`src/rtl/spi_slave_fsm.sv`:
```
// Sequences the SPI slave datapath: address shift-in, R/W decode, read shift-out or write commit.
// Outputs are decoded from the current state; sr_shift_en also depends on the sclk pulses, and cs=1 forces all enables low.
module spi_slave_fsm #(
    parameter int ADDR_BITS = 7,
    parameter int DATA_BITS = 8
) (
    input  logic       clk,
    input  logic       rst_n,
    input  logic       cs,
    input  logic       sclk_pos,
    input  logic       sclk_neg,
    input  logic       sr_lsb,
    output logic       sr_shift_en,
    output logic [1:0] sr_mode,
    output logic       addr_we,
    output logic       dm_we,
    output logic       miso_buff,
    output logic       busy
);

    localparam int CNT_MAX = (ADDR_BITS + 1 > DATA_BITS) ? ADDR_BITS + 1 : DATA_BITS;
    localparam int CNT_W   = $clog2(CNT_MAX + 1);

    localparam logic [CNT_W-1:0] CNT_ONE   = CNT_W'(1);
    localparam logic [CNT_W-1:0] ADDR_LAST = CNT_W'(ADDR_BITS);
    localparam logic [CNT_W-1:0] RD_LAST   = CNT_W'(DATA_BITS);
    localparam logic [CNT_W-1:0] WR_LAST   = CNT_W'(DATA_BITS - 1);

    localparam logic [1:0] MODE_HOLD  = 2'b00;
    localparam logic [1:0] MODE_LEFT  = 2'b10;
    localparam logic [1:0] MODE_PLOAD = 2'b11;

    typedef enum logic [2:0] {
        IDLE,
        GET_ADDR,
        LATCH_ADDR,
        READ_LOAD,
        READ_SHIFT,
        WRITE_RECV,
        WRITE_COMMIT,
        DONE
    } state_t;

    state_t           state_q, state_d;
    logic [CNT_W-1:0] cnt_q, cnt_d;

    always_ff @(posedge clk or negedge rst_n) begin
        if (!rst_n) begin
            state_q <= IDLE;
            cnt_q   <= '0;
        end else begin
            state_q <= state_d;
            cnt_q   <= cnt_d;
        end
    end

    always_comb begin
        state_d     = state_q;
        cnt_d       = cnt_q;
        sr_shift_en = 1'b0;
        sr_mode     = MODE_HOLD;
        addr_we     = 1'b0;
        dm_we       = 1'b0;
        miso_buff   = 1'b0;

        case (state_q)
            IDLE: begin
                if (!cs) state_d = GET_ADDR;
            end
            GET_ADDR: begin
                sr_mode = MODE_LEFT;
                if (sclk_pos) begin
                    sr_shift_en = 1'b1;
                    if (cnt_q == ADDR_LAST) state_d = LATCH_ADDR;
                    else                    cnt_d   = cnt_q + CNT_ONE;
                end
            end
            LATCH_ADDR: begin
                addr_we = 1'b1;
                state_d = sr_lsb ? READ_LOAD : WRITE_RECV;
            end
            READ_LOAD: begin
                sr_mode     = MODE_PLOAD;
                sr_shift_en = 1'b1;
                state_d     = READ_SHIFT;
            end
            READ_SHIFT: begin
                miso_buff = 1'b1;
                sr_mode   = MODE_LEFT;
                // First falling edge only closes the R/W bit; the loaded MSB is already on MISO.
                if (sclk_neg) begin
                    if (cnt_q == RD_LAST) begin
                        state_d = DONE;
                    end else begin
                        sr_shift_en = (cnt_q != '0);
                        cnt_d       = cnt_q + CNT_ONE;
                    end
                end
            end
            WRITE_RECV: begin
                sr_mode = MODE_LEFT;
                if (sclk_pos) begin
                    sr_shift_en = 1'b1;
                    if (cnt_q == WR_LAST) state_d = WRITE_COMMIT;
                    else                  cnt_d   = cnt_q + CNT_ONE;
                end
            end
            WRITE_COMMIT: begin
                dm_we   = 1'b1;
                state_d = DONE;
            end
            DONE: begin
            end
            default: begin
                state_d = IDLE;
            end
        endcase

        if (cs) begin
            state_d     = IDLE;
            sr_shift_en = 1'b0;
            addr_we     = 1'b0;
            dm_we       = 1'b0;
            miso_buff   = 1'b0;
        end

        if (state_d != state_q) cnt_d = '0;
    end

    assign busy = (state_q != IDLE);

endmodule

```
`config.mk`:
```
export PLATFORM = ihp-sg13g2
export DESIGN_NAME = spi_slave_fsm
export DESIGN_NICKNAME = d
export VERILOG_FILES = /design/src/rtl/spi_slave_fsm.sv
export SDC_FILE = /design/constraint.sdc
export NUM_CORES = 1
export LEC_CHECK = 0
export BUFFER_PORTS_ARGS = -buffer_cell sg13g2_buf_4
export CAP_MARGIN = 20
export CELL_PAD_IN_SITES_DETAIL_PLACEMENT = 0
export CELL_PAD_IN_SITES_GLOBAL_PLACEMENT = 1
export CORE_AREA = 18 18 81 84
export CTS_CLUSTER_SIZE = 6
export DETAILED_ROUTE_END_ITERATION = 8
export DIE_AREA = 0 0 99 102
export GPL_TIMING_DRIVEN = 0
export PLACE_DENSITY_LB_ADDON = 0.1
export SLEW_MARGIN = 20
export SYNTH_ARGS = -nofsm -noshare
export SYNTH_HDL_FRONTEND = slang
export SYNTH_SLANG_ARGS = --single-unit
```
`constraint.sdc`:
```
create_clock -name clk -period 1.7 [get_ports clk]
set_input_delay 0 -clock clk [delete_from_list [all_inputs] [get_ports clk]]
set_output_delay 0 -clock clk [all_outputs]
set_load 0.01 [all_outputs]
```
==> results of run 1 <==
## Yosys cell counts (2+ instances only)
master / instances / share of area
sg13g2_nor2_1: 10 / 0.083
sg13g2_dfrbpq_1: 7 / 0.39
sg13g2_nand2_1: 5 / 0.041
sg13g2_a21oi_1: 4 / 0.041
sg13g2_nand2b_1: 4 / 0.041
sg13g2_a22oi_1: 3 / 0.037
sg13g2_nand3_1: 3 / 0.031
sg13g2_nor3_1: 3 / 0.031
sg13g2_xnor2_1: 2 / 0.033
sg13g2_xor2_1: 2 / 0.033
## final cells by class
class | instances | share of cell area
multi-input cells | 47 | 0.4286
repair buffers | 15 | 0.1773
inverters | 1 | 0.004926
flip-flops and latches | 7 | 0.3103
clock inverters | 1 | 0.004926
clock buffers | 3 | 0.02463
plain buffers | 2 | 0.04926
## power breakdown
part	switching (mW)	total [mW]	internal (mW)
clock network	0.0388	0.0756	0.0366
registers	0.00627	0.239	0.233
logic	0.0360	0.0784	0.0423
## cells in the final DEF, fill, tap and decap left out, drive strengths merged
cell	n
a21oi	5
a221oi	1
a22oi	3
and2	1
buf	20
dfrbpq	7
inv	2
mux2	1
nand2	5
nand2b	5
nand3	3
nand3b	1
nand4	1
nor2	11
nor2b	1
nor3	4
or3	1
xnor2	2
xor2	2
## cells by family (layout without fill, tap and decap cells)
family                 count (synthesis)  in the layout  share of synthesized area
XOR/XNOR                               4              4                    0.06626
multiplexers                           1              1                    0.02278
flip-flops                             7              7                     0.3914
AND/OR/NAND/NOR                       33             33                     0.3396
AO/OA/AOI/OAI                          9              9                     0.1117
buffers and inverters                  3             22                    0.06833
## routing by layer
layer | vias to the layer above | GRT usage | routed length (µm)
Metal4 | 0 | 0 | 0
Metal1 | 238 | - | -
Metal3 | 0 | 0.04385 | 752
Metal2 | 181 | 0.06958 | 1033
Metal5 | - | 0 | 0
## how the worst max path moves through the flow
stage,cells after the start,slack [ps],to,startpoint
2_1_floorplan,5,840,cnt_q[0]$_DFFE_PN0P_,cnt_q[0]$_DFFE_PN0P_
3_3_place_gp,5,680,cnt_q[2]$_DFFE_PN0P_,state_q[2]$_DFF_PN0_
3_5_place_dp,7,590,cnt_q[0]$_DFFE_PN0P_,state_q[0]$_DFF_PN0_
4_1_cts,7,560,sr_shift_en,state_q[0]$_DFF_PN0_
5_1_grt,7,460,sr_shift_en,state_q[0]$_DFF_PN0_
6_report,7,580,sr_shift_en,state_q[0]$_DFF_PN0_
## registers in the layout (all words and copies together) (netlist names)
name	flops
cnt_q	4
state_q	3
## per-stage QoR
stage | area (µm²) | power (mW) | hold slack [ps]
after floorplan | 876.4 | 0.2884 | 37.63
after global placement | 1051 | 0.3212 | 168.8
after detailed placement | 1072 | 0.3218 | 163.7
after CTS | 1105 | 0.3953 | 5.599
after global routing | 1105 | 0.4117 | 5.284
final | 1105 | 0.3932 | 6.918
==> results.md, run 1 <==
Clock tree:
- The number of clock sinks is 7.
- CTS built an H-tree with a depth of 1.
- The number of cells upsized or downsized after cts is 0.
- The number of setup buffers added after CTS is 0.
- Clock-pin slew was measured on the worst setup and hold paths at around 50 ps.
- The worst-skew pair later-pin latency is roughly 150 ps.
- The clock buffer count from CTS is 3.
- TritonCTS built the clock tree.
- The number of hold buffers added after cts is 0.
- Clock tree synthesis selected as its root buffer the cell sg13g2_buf_2.
- The maximum buffer depth of the clock tree is 2.

STA:
- Adding up every negative setup slack in the final design gives 0 ps.
- The final setup skew is between 3 and 4 ps.
- Static timing analysis puts the maximum clock frequency at between 800 and 900 MHz.
- The worst path meets setup with between 500 and 600 ps of slack.
- In this run the tightest slew margin relative to its limit is 0.9347.
- The count of final max-slew check failures is 0.
- Setup repair after global routing left no endpoint under its margin.
- After layout, the minimum clock period comes to ~1100 ps.
- The share of the cycle needed by the critical path after routing is 0.6604.
- The hold violation count in the final report is 0.
- The worst-margin pin slew is around 160 ps.
- The max-fanout violation count came to 0.
- Setup violations remaining at the end of the flow were counted as 0.

Power:
- The leakage power is ~180 nW.
- In this run the power density over the cells is between 300 and 400 nW/µm².
- The worst-case IR drop observed on VDD is slightly above 1 mV.

Synthesis:
- After synthesis the cells add up to 876.4 µm².
- Synthesis produced a netlist whose cell count is 57.
- After synthesis, the netlist uses 24 different library cells.
- The commonest register cell after synthesis is sg13g2_dfrbpq_1.
- A synthesized cell averages 15.37 µm².
- Counting every net in the synthesized netlist gives 63.
- The number of warning messages in the yosys log is 1.
- The register bit total from synthesis is 7.
- The part of the Yosys area used for sequential elements is 0.3914.

GRT:
- The via count of the first global-routing pass is between 400 and 500.
- The initial antenna violation count is 0.
- The first-pass GRT wire length is 2966 µm.
- The aggregate global-route resource usage is 0.02774.
- The pin count of the biggest net entering global routing is 9.
- Global routing finished with a remaining overflow of 0.

Detailed routing:
- Using the TritonRoute via totals, the vias-per-cell ratio works out to between 5 and 6.
- The number of detailed-routing iterations run before antenna repair is 4.
- The routed layout has between 400 and 500 vias.
- For this run, design rule violations remaining after detail routing come to 0.
- After detailed routing, the average wire length per cell comes to 23.49 µm.
- The count of antenna-violating nets left after detailed routing is 0.
- For this block, the routed nets add up to about 1800 µm of wire.
- The number of DRC violations after detailed-routing iteration 0 is 17.

Final layout:
- The repair_antennas step left the layout with diodes totalling 0.
- The number of standard cells in the layout, taps in and fillers out is 76.
- The utilization after layout is 0.2756.
- The layout filler cell count is approximately 290.
- The layout overhead on the synthesized area is 26.09%.
- In the final layout, the multi-input gates occupy roughly 470 µm².
- The storage element area is between 300 and 400 µm².
- The final layout net count is 83.
- The share of cells above drive strength 1 is 0.3026.

Floorplan:
- The placeable core region is approximately 4000 µm².
- 13 I/O pins were placed.
- The floorplan die width is 99 µm.
- Measured along the y axis, the die boundary spans between 100 and 150 µm.
- The die footprint is between 10000 and 15000 µm².
- For this floorplan the total number of well-tap instances is 0.
- The initial utilization of the core area, before any placement, comes to 0.2186.
- Row generation in the floorplan step produced 17 rows.

Critical path:
- The kind of cell adding the most delay to the critical path is simple AND/OR/NAND/NOR gates.
- The internal reg-to-reg setup slack is 580 ps.
- The type of destination of the critical path is a primary output.
- The critical path arrival is approximately 1100 ps.
- Traced cell by cell, the critical path runs through buf_16 -> buf_1 -> nand2b_2 -> nor3_1 -> a22oi_1 -> nor2_1 -> buf_4.
- The launch instance of the worst register-to-register path is state_q[0]$_DFF_PN0_.
- Along the worst path, the maximum fanout reaches 8.
- The class of the most critical setup path is reg -> out.
- The worst-case reg-to-reg path depth is 7.
- The longest individual stage delay on the worst path is about 220 ps.
- Together, buffers and inverters on the worst path number 3.
- The worst reg2reg path endpoint is cnt_q[0]$_DFFE_PN0P_.
- The master of the slowest instance on the critical path is sg13g2_dfrbpq_1.
- Data on the critical path is required at its endpoint by approximately 1700 ps.
- The startpoint type of the worst setup path is a register.

Hold path:
- For hold timing, the worst endpoint is state_q[0]$_DFF_PN0_.
- The kind of path behind the tightest hold check is in -> reg.
- The worst hold path was traced through 2 stages.
- In this run the most critical hold path is launched from cs.

Place:
- The worst setup slack before clock tree synthesis is ~590 ps.
- The count of placed standard cells including taps is just over 70.
- The final RePlAce weighted congestion is between 0.4 and 0.5.
- The count of port buffers added during placement is 12.
- The HPWL after detailed placement is about 1500 µm.

Flow run:
- The max-cap violation count is 0.

Status:
- The run finished with clean final reports.
No activity file was read; power rests on OpenSTA's default activity.
==> run 2, diff against run 1 <==
==> constraint.sdc (replaced) <==
create_clock -name clk -period 0.95 [get_ports clk]
set_input_delay 0 -clock clk [delete_from_list [all_inputs] [get_ports clk]]
set_output_delay 0 -clock clk [all_outputs]
set_load 0.01 [all_outputs]
==> run 2 against run 1 <==
  * The run now ends with negative setup slack unresolved
  * Combinational power up 130%
  * Worst hold slack better by 3.3 ps
  * Clock skew down 0.55 ps
  * Cell count up 12%
  * Clock-buffer cell count unchanged
  * Critical endpoint is now cnt_q[3]$_DFFE_PN0P_
  * Clock power up 77%
  * Critical path type is now reg -> reg
==> results.md, run 2 (synthesis results as in run 1) <==
Clock tree:
- CTS built an H-tree with a depth of 1.
- The root buffer cell chosen for the clock tree is sg13g2_buf_2.
- The number of hold buffers added after cts is 0.
- The clock net in this run drives a total of 7 sinks.
- The clock reaches the later pin of the worst-skew pair after 150 ps.
- Counting along the longest clock path gives a buffer depth of 2.
- TritonCTS built the clock tree.
- The clock edge transition at the registers on the reported setup and hold paths is ~50 ps.
- Buffers inserted during clock tree synthesis total 3.

Floorplan:
- The number of I/O pins is 13.
- The initial core utilization is 0.2186.
- The number of well-tap cells placed is 0.
- The floorplan step set the die height to 102 µm.
- The floorplan has 17 rows.
- The floorplan step defined a die boundary enclosing ~10000 µm².
- In this run the horizontal extent of the chip is approximately 99 µm.
- The placeable core region is between 4000 and 5000 µm².

STA:
- The worst-margin pin slew is between 100 and 150 ps.
- After routing, the total negative slack on setup checks comes to -41.76 ps.
- In the finished design, the share of the clock period the worst path needs comes to 1.015.
- For the finished layout, the period the worst path requires is 964.6 ps.
- Headroom to the max-slew limit came out at 0.9438.
- In the post-route analysis, the smallest setup slack over all paths is -14.61 ps.
- The max-fanout violation count is 0.
- The hold violation count in the final report is 0.
- The count of final max-slew check failures is 0.
- The final setup skew is approximately 2.7 ps.
- Setup violations remaining at the end of the flow were counted as 4.
- Setup repair after global routing could not meet its margin everywhere.
- The achievable clock frequency is ~1000 MHz.

Hold path:
- The min-delay analysis places its worst path in the category in -> reg.

Detailed routing:
- The number of design rule violations left after detail routing is 0.
- The via count is 450.
- The average wire length per cell after detail routing is roughly 22 µm.
- The number of vias per cell after detailed routing is around 5.3.
- For this block, the initial DRC count from the detailed router was 19.
- The number of detailed-routing iterations run before antenna repair is 4.
- Wires add up to approximately 1900 µm.
- The detail route stage leaves a number of antenna-violating nets equal to 0.

Final layout:
- In the layout the commonest cells are sg13g2_buf_4, sg13g2_nor2_1, sg13g2_buf_2, sg13g2_buf_1, sg13g2_dfrbpq_2.
- The number of diodes added for antenna fixing is 0.
- The final layout net count is 92.
- The finished layout holds 85 standard cells, fillers aside.
- The flip-flop count of the largest register after layout is 4.
- The largest registers in the layout are cnt_q: 4 flops, state_q: 3 flops.
- cnt_q holds more flip-flops than any other register.
- Of the cells placed in the final design, the portion with a size suffix greater than 1 is 0.4706.
- The library cell used most frequently in the layout, excluding fill and tap cells, is sg13g2_buf_4.
- The layout filler cell count is around 280.
- The layout overhead on the synthesized area is 45.96%.

GRT:
- The initial antenna violation count came to 0.
- For this run, the total global-route usage over all layers was measured as 0.02889.
- The via count of the first global-routing pass is 495.
- The pin count of the biggest net entering global routing is 9.
- The aggregate global routing overflow is 0.
- The first global-routing pass estimated approximately 3000 µm of wire.

Critical path:
- The required time of the critical path is 980 ps.
- The worst setup path is launched from a register.
- By startpoint and endpoint, the worst setup path is classified as reg -> reg.
- The critical path arrival is 1000 ps.
- The critical-path maximum fanout is 4.
- The type of destination of the critical path is a register.

Power:
- For this design the ratio of total power to cell area is between 500 and 600 nW/µm².
- The leakage power is 176.8 nW.
- The maximum vdd drop is 1.886 mV.

Status:
- The checks that failed: negative setup slack.
- The flow ran to the end, but the final reports show violations.

Place:
- The count of port buffers added during placement is 12.
- Summed over all nets, the half-perimeter wirelength after detailed placement is 1456 µm.
- The count of placed standard cells including taps is between 70 and 80.
- The final RePlAce weighted congestion is approximately 0.46.

Flow run:
- The max-cap violation count is 0.
-- run 2: changes by cell type in the layout (fill, tap and decap cells not counted), moves of 3 or more --
cell	delta
sg13g2_dfrbpq_1	-5
sg13g2_dfrbpq_2	+5
sg13g2_buf_1	+3
sg13g2_buf_2	+3
sg13g2_nor3_1	-3
sg13g2_nor3_2	+3
-- run 2: report_power, final --
part / switching, mW / internal (mW) / total [mW]
clock: 0.0688 / 0.0655 / 0.134
combinational: 0.0763 / 0.105 / 0.181
sequential: 0.0117 / 0.421 / 0.433
-- run 2: metrics by stage --
stage                     power, mW  hold slack [ps]  cell area (µm²)  setup WS [ps]  utilization
final                        0.7480            10.23             1279         -14.61       0.3190
after global routing         0.7819            9.161             1279         -90.70       0.3190
after CTS                    0.7444            5.516             1237         -10.34       0.3086
after detailed placement     0.5759            163.7             1072         -157.7       0.2674
after global placement       0.5749            168.8             1051         -70.77       0.2620
after floorplan              0.5161            37.63            876.4          94.89            -
-- run 2: routing by layer --
metal | global-route usage | up-vias | wire length [µm]
Metal1 | - | 258 | -
Metal2 | 0.07240 | 192 | 1131
Metal3 | 0.04571 | 0 | 769
Metal4 | 0 | 0 | 0
Metal5 | 0 | - | 0
-- run 2: area by class of cell --
| type | instances | area [µm²] | area share |
|---|---|---|---|
| flip-flops and latches | 7 | 352.0 | 0.2752 |
| multi-input cells | 47 | 506.2 | 0.3957 |
| inverters | 1 | 5.443 | 0.004255 |
| repair buffers | 24 | 328.4 | 0.2567 |
| plain buffers | 2 | 54.43 | 0.04255 |
| clock inverters | 1 | 5.443 | 0.004255 |
| clock buffers | 3 | 27.22 | 0.02128 |
-- run 2: timing repair --
action | in CTS | in global routing
resized for setup | 16 | 7
setup buffers | 7 | 2
pin swaps | 8 | 2
endpoints found under the setup margin | 9 | 9
-- run 2: critical path, stage by stage (launching register included) --
cell             delay (ps)
sg13g2_dfrbpq_2         210
sg13g2_buf_16            80
sg13g2_buf_16            70
sg13g2_nand2b_2         120
sg13g2_nor2_2            70
sg13g2_a22oi_1           70
sg13g2_mux2_2           180
sg13g2_nor2_1            50
-- run 2: path summary, 6_finish.rpt --
kind	start	cells past startpoint	slack (ps)	endpoint
worst max register to register	state_q[0]$_DFF_PN0_	7	-10	cnt_q[3]$_DFFE_PN0P_
worst min-delay path	cs	2	10	state_q[0]$_DFF_PN0_
max in group asynchronous	rst_n	1	860	state_q[1]$_DFF_PN0_
worst max-delay path	state_q[0]$_DFF_PN0_	7	-10	cnt_q[3]$_DFFE_PN0P_
worst min register to register	state_q[2]$_DFF_PN0_	2	300	state_q[2]$_DFF_PN0_
min in group asynchronous	rst_n	1	60	cnt_q[1]$_DFFE_PN0P_
